### src/rtl/shifter_pipe_if.sv
// rtl/shifter_pipe_if.sv - operand/result handshake bundle for shifter_pipe
//
// Groups the upstream (in_*) and downstream (out_*) valid/ready channels.
//   master : the side that supplies operands and consumes results
//   slave  : the shifter itself
// Signals:
//   in_valid/in_ready   operand handshake
//   in_data [WIDTH]     operand
//   in_cnt  [CW]        shift/rotate amount
//   in_op   [3]         operation select
//   out_valid/out_ready result handshake
//   out_data [WIDTH]    result
//   out_zero            out_data == 0, meaningful while out_valid=1
interface shifter_pipe_if #(
    parameter int WIDTH = 16,
    parameter int CW    = $clog2(WIDTH)
);
    logic             in_valid;
    logic             in_ready;
    logic [WIDTH-1:0] in_data;
    logic [CW-1:0]    in_cnt;
    logic [2:0]       in_op;
    logic             out_valid;
    logic             out_ready;
    logic [WIDTH-1:0] out_data;
    logic             out_zero;

    modport master (
        output in_valid, in_data, in_cnt, in_op, out_ready,
        input  in_ready, out_valid, out_data, out_zero
    );

    modport slave (
        input  in_valid, in_data, in_cnt, in_op, out_ready,
        output in_ready, out_valid, out_data, out_zero
    );
endinterface

### src/rtl/shifter_pipe.sv
// rtl/shifter_pipe.sv - pipelined barrel shifter/rotator with valid/ready handshakes
//
// Ports:
//   clk  rising-edge clock
//   rst  asynchronous active-high reset
//   bus  shifter_pipe_if.slave (in_* operand channel, out_* result channel)
// Parameters:
//   WIDTH   data width, power of two, 4..64
//   STAGES  register stages, 1..log2(WIDTH)
//
// Ops: 000 rotl, 001 shl, 010 rotr, 011 lsr, 100 asr, 101..111 pass-through.
// Shift level k (amount 2^k) runs in stage (k*STAGES)/CW, LSB level first.
// The whole pipeline advances as one when the output slot is empty or being
// drained; bubbles travel through as valid=0 slots.
module shifter_pipe #(
    parameter int WIDTH  = 16,
    parameter int STAGES = 2
) (
    input  logic            clk,
    input  logic            rst,
    shifter_pipe_if.slave   bus
);
    localparam int CW = $clog2(WIDTH);

    logic [WIDTH-1:0]  data_q [STAGES];
    logic [CW-1:0]     cnt_q  [STAGES];
    logic [2:0]        op_q   [STAGES];
    logic [STAGES-1:0] vld_q;

    logic [WIDTH-1:0]  data_d [STAGES];
    logic              adv;

    // One shift level: move d by 2^k positions according to op.
    function automatic logic [WIDTH-1:0] level(
        input logic [WIDTH-1:0] d,
        input logic [2:0]       op,
        input int               k
    );
        int               sh;
        logic [WIDTH-1:0] r;
        sh = 1 << k;
        case (op)
            3'b000:  r = (d << sh) | (d >> (WIDTH - sh));
            3'b001:  r = d << sh;
            3'b010:  r = (d >> sh) | (d << (WIDTH - sh));
            3'b011:  r = d >> sh;
            3'b100:  r = $signed(d) >>> sh;
            default: r = d;
        endcase
        return r;
    endfunction

    assign adv          = bus.out_ready | ~vld_q[STAGES-1];
    assign bus.in_ready = adv;

    // Each stage takes the previous stage register (stage 0 takes the input
    // port) and applies only the levels assigned to it.
    always_comb begin
        logic [WIDTH-1:0] cd;
        logic [CW-1:0]    cc;
        logic [2:0]       co;
        int               src;
        cd = bus.in_data;
        cc = bus.in_cnt;
        co = bus.in_op;
        for (int s = 0; s < STAGES; s++) begin
            src = (s > 0) ? s - 1 : 0;
            if (s > 0) begin
                cd = data_q[src];
                cc = cnt_q[src];
                co = op_q[src];
            end
            for (int k = 0; k < CW; k++) begin
                if (((k * STAGES) / CW) == s && cc[k]) begin
                    cd = level(cd, co, k);
                end
            end
            data_d[s] = cd;
        end
    end

    always_ff @(posedge clk or posedge rst) begin
        if (rst) begin
            vld_q <= '0;
            for (int s = 0; s < STAGES; s++) begin
                data_q[s] <= '0;
                cnt_q[s]  <= '0;
                op_q[s]   <= '0;
            end
        end else if (adv) begin
            vld_q[0]  <= bus.in_valid;
            data_q[0] <= data_d[0];
            cnt_q[0]  <= bus.in_cnt;
            op_q[0]   <= bus.in_op;
            for (int s = 1; s < STAGES; s++) begin
                vld_q[s]  <= vld_q[s-1];
                data_q[s] <= data_d[s];
                cnt_q[s]  <= cnt_q[s-1];
                op_q[s]   <= op_q[s-1];
            end
        end
    end

    assign bus.out_valid = vld_q[STAGES-1];
    assign bus.out_data  = data_q[STAGES-1];
    assign bus.out_zero  = vld_q[STAGES-1] & ~|data_q[STAGES-1];
endmodule
### src/flat_wrapper.sv
// flat-port wrapper written by rule: the top's interface ports become plain ports
module shifter_pipe_flat 
#(
    parameter int WIDTH  = 16,
    parameter int STAGES = 2
)
  (clk, rst, bus_in_valid, bus_in_data, bus_in_cnt, bus_in_op, bus_out_ready, bus_in_ready, bus_out_valid, bus_out_data, bus_out_zero);
  shifter_pipe_if #(.WIDTH(WIDTH)) bus_i ();
  input  logic clk;
  input  logic rst;
  input wire logic [$bits(bus_i.in_valid)-1:0] bus_in_valid;
  input wire logic [$bits(bus_i.in_data)-1:0] bus_in_data;
  input wire logic [$bits(bus_i.in_cnt)-1:0] bus_in_cnt;
  input wire logic [$bits(bus_i.in_op)-1:0] bus_in_op;
  input wire logic [$bits(bus_i.out_ready)-1:0] bus_out_ready;
  output wire logic [$bits(bus_i.in_ready)-1:0] bus_in_ready;
  output wire logic [$bits(bus_i.out_valid)-1:0] bus_out_valid;
  output wire logic [$bits(bus_i.out_data)-1:0] bus_out_data;
  output wire logic [$bits(bus_i.out_zero)-1:0] bus_out_zero;
  assign bus_i.in_valid = bus_in_valid;
  assign bus_i.in_data = bus_in_data;
  assign bus_i.in_cnt = bus_in_cnt;
  assign bus_i.in_op = bus_in_op;
  assign bus_i.out_ready = bus_out_ready;
  assign bus_in_ready = bus_i.in_ready;
  assign bus_out_valid = bus_i.out_valid;
  assign bus_out_data = bus_i.out_data;
  assign bus_out_zero = bus_i.out_zero;
  shifter_pipe #(.WIDTH(WIDTH), .STAGES(STAGES)) u_core (.clk(clk), .rst(rst), .bus(bus_i));
endmodule
### config.mk
export PLATFORM = ihp-sg13g2
export DESIGN_NAME = shifter_pipe_flat
export DESIGN_NICKNAME = d
export VERILOG_FILES = /design/src/rtl/shifter_pipe_if.sv /design/src/rtl/shifter_pipe.sv /design/src/flat_wrapper.sv
export SDC_FILE = /design/constraint.sdc
export NUM_CORES = 1
export LEC_CHECK = 0
export ABC_AREA = 1
export CORE_MARGIN = 20
export CORE_UTILIZATION = 44
export CTS_BUF_LIST = sg13g2_buf_2 sg13g2_buf_4 sg13g2_buf_8
export CTS_CLUSTER_DIAMETER = 80
export DETAILED_ROUTE_END_ITERATION = 10
export DONT_BUFFER_PORTS = 1
export HOLD_SLACK_MARGIN = 0.06
export MAX_ROUTING_LAYER = Metal4
export PLACE_DENSITY = 0.65
export SETUP_SLACK_MARGIN = 0.02
export SYNTH_ARGS = -nofsm -noshare
export SYNTH_HDL_FRONTEND = slang
export SYNTH_SLANG_ARGS = --single-unit
### constraint.sdc
create_clock -name clk -period 1.55 [get_ports clk]
set_input_delay 0.3875 -clock clk [delete_from_list [all_inputs] [get_ports clk]]
set_output_delay 0.3875 -clock clk [all_outputs]
set_load 0.03 [all_outputs]
# Yosys cells after proc, flatten, opt, wreduce, memory -nomap -nowiden
# Cells that the tools add are included.
[classes]
n_eq_ne = 8
muxes = 8
bitwise_logic = 10
reduce_logical = 5
[op_table]
columns = ["op", "n"]
rows = [
  ["$pmux W16 S5", 3],
  ["$mux W16", 4],
  ["$pmux W16 S4", 1],
  ["$or A12 B16 Y16", 1],
  ["$or A14 B16 Y16", 1],
  ["$or A15 B16 Y16", 1],
  ["$or A16 B1 Y16", 1],
  ["$or A16 B2 Y16", 1],
  ["$or A16 B4 Y16", 1],
  ["$or A16 B8 Y16", 1],
  ["$reduce_or A16 Y1", 1],
  ["$eq A3 B2 Y1 const B", 4],
  ["$eq A3 B1 Y1 const B", 2],
  ["$eq A3 B3 Y1 const B", 2],
  ["$logic_not A3 Y1", 2],
  ["$reduce_or A2 Y1", 1],
  ["$and A1 B1 Y1", 1],
  ["$logic_not A1 Y1", 1],
  ["$not A1 Y1", 1],
  ["$or A1 B1 Y1", 1],
]
[word_totals]
elab_cells = 36
ff_bits = 41
in_bits = 27

# Logic depth before layout (Yosys ltp)
# Gate-level depths: netlist (run 1).
[logic_depth]
word_depth = 6
depth_mapped = 12

# Least setup slack after synthesis (run 1)
# Ideal clock, no wire load.
[synth_path]
path_kind = "reg2out"
start = "register u_core.vld_q[1]"
end = "output bus_out_zero"
stages_incl_launch_ff = 4
arrival_ns = 0.922
path_slack_ns = 0.241
path_buffers = 0
cell_sequence = "dfrbpq_1 -> nor2b_1 -> nand4_1 -> nor4_1"
[synth_via]
elab_chain_len = 1
[synth_lines]
columns = ["element", "line", "source"]
rows = [
  ["start, declared", "shifter_pipe.sv:28", "logic [STAGES-1:0] vld_q;"],
  ["start signal, assigned by index", "shifter_pipe.sv:96", "vld_q[s] <= vld_q[s-1];"],
  ["$and A1 B1 Y1", "shifter_pipe.sv:106", "assign bus.out_zero = vld_q[STAGES-1] & ~|data_q[STAGES-1];"],
  ["end, declared", "flat_wrapper.sv:19", "output wire logic [$bits(bus_i.out_zero)-1:0] bus_out_zero;"],
]
# No other way between the ends.

# Worst setup path in the final report (run 1)
[layout_path]
start = "register u_core.data_q (netlist bit u_core.bus.out_data[0])"
end = "output bus_out_zero"
[layout_via]
elab_chain_len = 3
[layout_lines]
columns = ["element", "line", "source"]
rows = [
  ["start, declared", "shifter_pipe.sv:25", "logic [WIDTH-1:0] data_q [STAGES];"],
  ["start signal, assigned by index", "shifter_pipe.sv:97", "data_q[s] <= data_d[s];"],
  ["$reduce_or A16 Y1", "shifter_pipe.sv:106", ""],
  ["$logic_not A1 Y1", "shifter_pipe.sv:106", ""],
  ["$and A1 B1 Y1", "shifter_pipe.sv:106", ""],
]
# No other way between the ends.

==> out/metrics.yaml, run 1 <==
outcome:
  status: "complete, no violations"
cells_and_area:
  drive_gt1_share_pct: 5.57
  antennaDiodeCount: 0
  area_growth_pct: 3.38
  nFillCells: 930
  fin_nets: 656
  multi_input_area_sq_um: 3880
  seqCellArea_sq_um: 1910
  design_area_sq_um: 6660
floorplanning:
  initial_core_util_pct: 45.7
  tap_cells: 0
  pin_count: 46
  die_w_um: 161
  die_area_sq_um: 25900
  core_area_sq_um: 14100
  num_rows: 31
  die_h_um: 161
route:
  dr.first_iter.drc_count: 219
  detail-route-antenna-nets: 0
  num_vias: 3860
  dr.pass1.iters: 6
  wl_per_cell_um: 23.5
  viasPerCell: 6.15
  drc: 0
  routed_wirelength_mm: 14.7
critical_path:
  crit_top_cell: "nor4_2"
  cpMaxStageDelayCell: "nand4_1"
  cp.arrival_ns: 1.06
  r2r_start: "u_core.op_q[4]"
  critPathRequiredTime_ns: 1.16
  cp_max_fo: 2
  crit_start: "u_core.bus.out_data[0]"
  path_cells: "nor4_2 > nand4_1 > nor4_2 > buf_2"
  worstSetupPathType: "reg2out"
  max_stage_delay_ns: 0.20
  critPathCaptureType: "primary output"
  start_kind: "flop"
clock_network:
  clk_pin_slew_ns: 0.04
  root_buffer: "buf_4"
  post-cts-setup-buffer-count: 0
  cts.path.max_buffers: 2
  cts_tree: "built"
  clock-sinks: 39
  htree_levels: 3
  clk_latency_ns: 0.23
  cts_buffers: 9
sta:
  tightest_slew_ns: 0.409
  clock_skew_ns: 0.00431
  fanout_violations: 0
  post-route-min-period_ns: 1.44
  setup_viol: 0
  rsz0062_at_grt: "true"
  slew_headroom_pct: 83.7
  fin_crit_sh_pct: 93.2
  timing.fmax_ghz: 0.692
  finalHoldViolCount: 0
  fin_ws_ns: 0.106
  drv_slew: 0
hold_path:
  min_from: "bus_in_valid"
  hold_class: "in2reg"
global_routing:
  grt_pass1_vias: 3972
  grt.overflow.total: 0
  grt_pass1_wl_mm: 24.4
  grt_max_degree: 17
  grt_antenna_before_repair: 0
  grtUsageTotal_pct: 11.2
synth:
  synth-seq-cells: 39
  synth-simple-area-share_pct: 45.5
  synth-compound-area-share_pct: 14.4
  synth_comb_area_leader: "simple AND/OR/NAND/NOR gates"
  syn-mean-instance-area_sq_um: 10.7
  ys_types: 25
  synth_fp_nets: 632
  yosys_warnings: 1
  synth.mux.area_fraction_pct: 0
  yosysSeqAreaShare_pct: 29.6
  netlist_instances: 605
  synthXorXnorAreaFrac_pct: 0
  synth_area_sq_um: 6450
  synth_ff_type: "dfrbpq_1"
placed_design:
  place_ws_ns: 0.102
  place.gp.congestion: 0.586
  place_area_sq_um: 6500
  dp_hpwl_mm: 12.1
  io_buffers: 0
pwr:
  irDropWorstVdd_uv: 10400
  power.density_nw_per_um2: 485
  leakage_nw: 477
job:
  max-cap-violations: 0
## worst paths after layout
path | endpoint | slack (ns) | cells after the start
worst max-delay path | bus_out_zero | 0.11 | 4
worst min-delay path | u_core.vld_q[0] | 0.26 | 2
worst max register to register | u_core.bus.out_data[14] | 0.18 | 10
worst min register to register | u_core.vld_q[1] | 0.29 | 2
max in group asynchronous | u_core.bus.out_data[3] | 0.73 | 3
min in group asynchronous | u_core.data_q[28] | 0.48 | 1
## area by class of cell
cell class / count / area share [%]
inverters: 45 / 3.92
clock inverters: 1 / 0.0817
flip-flops and latches: 39 / 28.7
multi-input cells: 474 / 58.2
clock buffers: 9 / 1.96
repair buffers: 60 / 7.13
## report_power, final
| group | switching [W] | total [W] | internal (W) |
|---|---|---|---|
| Combinational | 0.000604 | 0.000928 | 0.000324 |
| Sequential | 0.000219 | 0.00185 | 0.00163 |
| Clock | 0.000236 | 0.000451 | 0.000215 |
| Total | 0.00106 | 0.00323 | 0.00217 |
## kinds of logic after synthesis
kind of cell	count (synthesis)
AO/OA/AOI/OAI	101
AND/OR/NAND/NOR	373
buffers and inverters	92
flip-flops	39
## repair_timing
item,4_1_cts,5_1_grt
pin swaps,1,2
hold buffers,0,0
gates resized for setup,2,3
endpoints found under the setup margin,1,1
## registers in the layout, summed over array words and instances, names as in the netlist
signal and count:
u_core.cnt_q 2, u_core.vld_q 2, u_core.op_q 3, u_core.data_q 16
u_core.bus.out_data 16
## cell usage after synthesis (3+ instances only)
| library cell | count | area share [%] |
|---|---|---|
| nand2_1 | 210 | 24 |
| nor3_1 | 7 | 0.99 |
| dfrbpq_1 | 39 | 30 |
| nor2_1 | 59 | 6.6 |
| inv_2 | 3 | 0.34 |
| nand3_1 | 53 | 7.5 |
| a21oi_1 | 69 | 9.7 |
| buf_2 | 8 | 1.1 |
| inv_1 | 40 | 3.4 |
| nand2b_1 | 13 | 1.8 |
| nor2_2 | 4 | 0.68 |
| buf_1 | 34 | 3.8 |
| nor2b_1 | 16 | 2.3 |
| nand3b_1 | 3 | 0.59 |
| buf_8 | 3 | 1.1 |
| o21ai_1 | 29 | 4.1 |
## worst max-delay path: cells and delay by family, from the launching register on
family,cells,cell delay (ns)
flip-flops,1,0.19
buffers and inverters,1,0.15
AND/OR/NAND/NOR,3,0.49
## layer usage
layer   vias up  routed length [um]  share of wire, %  GRT usage, %
Metal1     1997                   -                 -             -
Metal2     1721                7410                50          19.8
Metal3      142                6650                45          12.9
Metal4        0                 685               4.6         0.316
Metal5        -                   0                 0             -
## cells in the final DEF (no fill, tap or decap)
cell	instances
buf_8	1
nand3b_1	3
dfrbpq_2	2
nand2b_1	13
a22oi_1	1
nand3_1	53
and2_1	1
nand4_1	2
buf_2	9
inv_4	2
buf_4	10
nand2_1	210
nor2_2	4
nor4_2	2
dfrbpq_1	37
inv_2	3
inv_1	41
buf_1	49
or4_1	1
nor2b_1	16
nor3_1	7
o21ai_1	29
a21oi_1	69
nor2_1	59
nand2_2	2
a21o_1	2
## through the flow
step	utilization, %	cells	setup TNS (ns)	hold slack [ns]	total power [W]
after floorplan	-	605	0	0.266	0.00256
after global placement	46.0	618	0	0.275	0.00277
after detailed placement	46.0	618	0	0.279	0.00278
after CTS	47.1	628	0	0.252	0.00324
after global routing	47.2	628	-0.0389	0.233	0.00343
final	47.2	628	0	0.264	0.00323
(Power assumes the default switching activity.)
==> run 2, diff against run 1 <==
--- a/config.mk
+++ b/config.mk
@@ -7,5 +7,5 @@
 export LEC_CHECK = 0
 export ABC_AREA = 1
-export CORE_MARGIN = 20
+export CORE_MARGIN = 35
 export CORE_UTILIZATION = 44
 export CTS_BUF_LIST = sg13g2_buf_2 sg13g2_buf_4 sg13g2_buf_8
==> constraint.sdc (replaced) <==
create_clock -name clk -period 1.55 [get_ports clk]
set_input_delay 0.155 -clock clk [delete_from_list [all_inputs] [get_ports clk]]
set_output_delay 0.155 -clock clk [all_outputs]
set_load 0.03 [all_outputs]
==> run 2 against run 1 <==
Die area rose by 41%. Combinational power fell by 8.9%. Core utilization is 0.34 points lower. Power fell by 0.49%. Non-clock buffer count decreased by 6. Maximum frequency grew 5.6%. Final area shrank 0.33%. Sequential cell count unchanged. Worst setup slack improved by 0.076 ns. Count of clock-buffer cells in the layout is the same. Critical path type unchanged. Largest power group unchanged.
==> out/metrics.yaml, run 2 (same netlist as run 1, synthesis figures left out) <==
sta:
  fin_crit_sh_pct: 88.3  # was 93.2%
  tightest_slew_ns: 0.392  # was 0.409 ns
  finalHoldViolCount: 0  # unchanged
  fanout_violations: 0  # unchanged
  timing.fmax_ghz: 0.731  # was 0.692 GHz
  drv_slew: 0  # unchanged
  clock_skew_ns: 0.00415  # was 0.00431 ns
  post-route-min-period_ns: 1.37  # was 1.44 ns
  setup_viol: 0  # unchanged
  rsz0062_at_grt: "false"  # was true
  slew_headroom_pct: 84.4  # was 83.7%
  tns_ns: 0  # unchanged
cells_and_area:
  drive_gt1_share_pct: 4.66  # was 5.57%
  area_growth_pct: 3.04  # was 3.38%
  fin_nets: 650  # was 656
  antennaDiodeCount: 0  # unchanged
  stdcell_count: 622  # was 628
  most-common-layout-cells: "nand2_1, a21oi_1, nor2_1, nand3_1"  # was nand2_1, a21oi_1, nor2_1, nand3_1, buf_1
  final_common_cell: "nand2_1"  # unchanged
  design_area_sq_um: 6640  # was 6660 sq um
placed_design:
  dp_hpwl_mm: 12.8  # was 12.1 mm
  io_buffers: 0  # unchanged
  place_area_sq_um: 6410  # was 6500 sq um
  dp.cells: 607  # was 618
  place.gp.congestion: 0.592  # was 0.586
critical_path:
  cpMaxStageDelayCell: "dfrbpq_1"  # was nand4_1
  crit_buf_inv: 1  # unchanged
  crit_path_end: "bus_out_zero"  # unchanged
  r2r_cells: 10  # unchanged
  crit_start: "u_core.bus.out_data[0]"  # unchanged
  r2r_start: "u_core.op_q[3]"  # was u_core.op_q[4]
  r2r_slack_ns: 0.21  # was 0.18 ns
  max_stage_delay_ns: 0.28  # was 0.20 ns
  critPathCaptureType: "primary output"  # unchanged
  critical_path_depth: 4  # unchanged
  critPathRequiredTime_ns: 1.39  # was 1.16 ns
  worstSetupPathType: "reg2out"  # unchanged
  cp_max_fo: 3  # was 2
  timing.rr.end: "u_core.bus.out_data[9]"  # was u_core.bus.out_data[14]
  cp.arrival_ns: 1.21  # was 1.06 ns
  start_kind: "flop"  # unchanged
  path_cells: "nor4_2 > nand4_1 > nor4_1 > buf_1"  # was nor4_2 > nand4_1 > nor4_2 > buf_2
  cp_top_family: "simple AND/OR/NAND/NOR gates"  # unchanged
global_routing:
  grt.overflow.total: 0  # unchanged
  grt_antenna_before_repair: 0  # unchanged
  grtUsageTotal_pct: 8.06  # was 11.2%
  grt_pass1_vias: 3908  # was 3972
  grt_max_degree: 17  # unchanged
  grt_pass1_wl_mm: 25.3  # was 24.4 mm
route:
  drt-metal2-wl_mm: 8.28  # was 7.41 mm
  num_vias: 3871  # was 3860
  routed_wirelength_mm: 15.6  # was 14.7 mm
  wl_per_cell_um: 25.1  # was 23.5 um
  viasPerCell: 6.22  # was 6.15
  dr.max_layer_used: "Metal4"  # unchanged
  drc: 0  # unchanged
  wl_metal4_um: 483  # was 685 um
  dr.first_iter.drc_count: 248  # was 219
  detail-route-antenna-nets: 0  # unchanged
  wl_metal3_mm: 6.85  # was 6.65 mm
  dr.pass1.iters: 5  # was 6
clock_network:
  cts_tree: "built"  # unchanged
  clk_latency_ns: 0.23  # about the same
  cts.path.max_buffers: 2  # unchanged
  htree_levels: 3  # unchanged
  clk_pin_slew_ns: 0.04  # about the same
  root_buffer: "buf_4"  # unchanged
  clock-sinks: 39  # unchanged
  cts_buffers: 9  # unchanged
pwr:
  finalPower_w: 0.00322  # was 0.00323 W
  power.density_nw_per_um2: 484  # was 485 nW/um^2
  leakage_nw: 485  # was 477 nW
  irDropWorstVdd_uv: 15300  # was 10400 uV
floorplanning:
  tap_cells: 0  # unchanged
  die_h_um: 191  # was 161 um
  initial_core_util_pct: 45.5  # was 45.7%
  die_w_um: 191  # was 161 um
  core_area_sq_um: 14200  # was 14100 sq um
  pin_count: 46  # unchanged
  die_area_sq_um: 36500  # was 25900 sq um
  num_rows: 31  # unchanged
hold_path:
  hold_class: "in2reg"  # unchanged
outcome:
  status: "complete, no violations"  # unchanged
job:
  max-cap-violations: 0  # unchanged
run 2: cell types whose count changed in the layout (fill, tap and decap cells not counted):
cell	delta
nor4_2	-1
dfrbpq_2	-2
nor4_1	+1
dfrbpq_1	+2
buf_2	-4
dlygate4sd3_1	+5
buf_8	-1
buf_1	-8
buf_4	+2
run 2: final cells by class:
type,instances,area (sq um)
multi-input cells,474,3870
flip-flops and latches,39,1910
clock buffers,9,131
clock inverters,1,5.44
inverters,45,261
repair buffers,54,468
fillers,930,7530
run 2: worst reg2reg max path, stage by stage (launching register included):
cell and delay, ns:
dfrbpq_1 0.23, nor2_2 0.14, nor2_2 0.12, nor2_2 0.14
buf_1 0.18, nand2_1 0.09, nand3_1 0.08, nand3_1 0.08
nand2_1 0.06, nand3b_1 0.08, nand2_1 0.04
run 2: worst min path at each step:
stage	endpoint	cells past startpoint	slack, ns	start
2_1_floorplan	u_core.vld_q[1]	2	0.27	u_core.vld_q[0]
3_3_place_gp	u_core.cnt_q[7]	2	0.28	bus_in_cnt[3]
3_5_place_dp	u_core.vld_q[0]	2	0.28	bus_in_valid
4_1_cts	u_core.op_q[5]	2	0.07	bus_in_op[2]
5_1_grt	u_core.op_q[5]	2	0.06	bus_in_op[2]
6_report	u_core.op_q[5]	2	0.07	bus_in_op[2]
run 2: metal layers:
metal,up-vias,track usage [%]
Metal1,1984,-
Metal5,-,-
Metal2,1790,14.5
Metal3,97,9.33
Metal4,0,0
run 2: where the power goes:
part,total [W],internal [W],switching (W)
sequential,0.00192,0.00163,0.000291
combinational,0.000845,0.000312,0.000533
clock,0.000448,0.000215,0.000233
run 2: metrics by stage:
stage | setup WS, ns | utilization (%) | hold WS [ns]
finish | 0.182 | 46.9 | 0.0732
detailed placement | 0.254 | 45.3 | 0.277
floorplan | 0.463 | - | 0.266
global placement | 0.311 | 45.3 | 0.275
CTS | 0.0738 | 46.8 | 0.0686
global route | 0.0351 | 46.9 | 0.0623
run 2: what timing repair did:
item,in CTS,in global routing
gates resized for setup,0,1
setup buffers,0,0
endpoints found under the hold margin,5,0
setup endpoints to repair,0,1
hold buffers,5,0
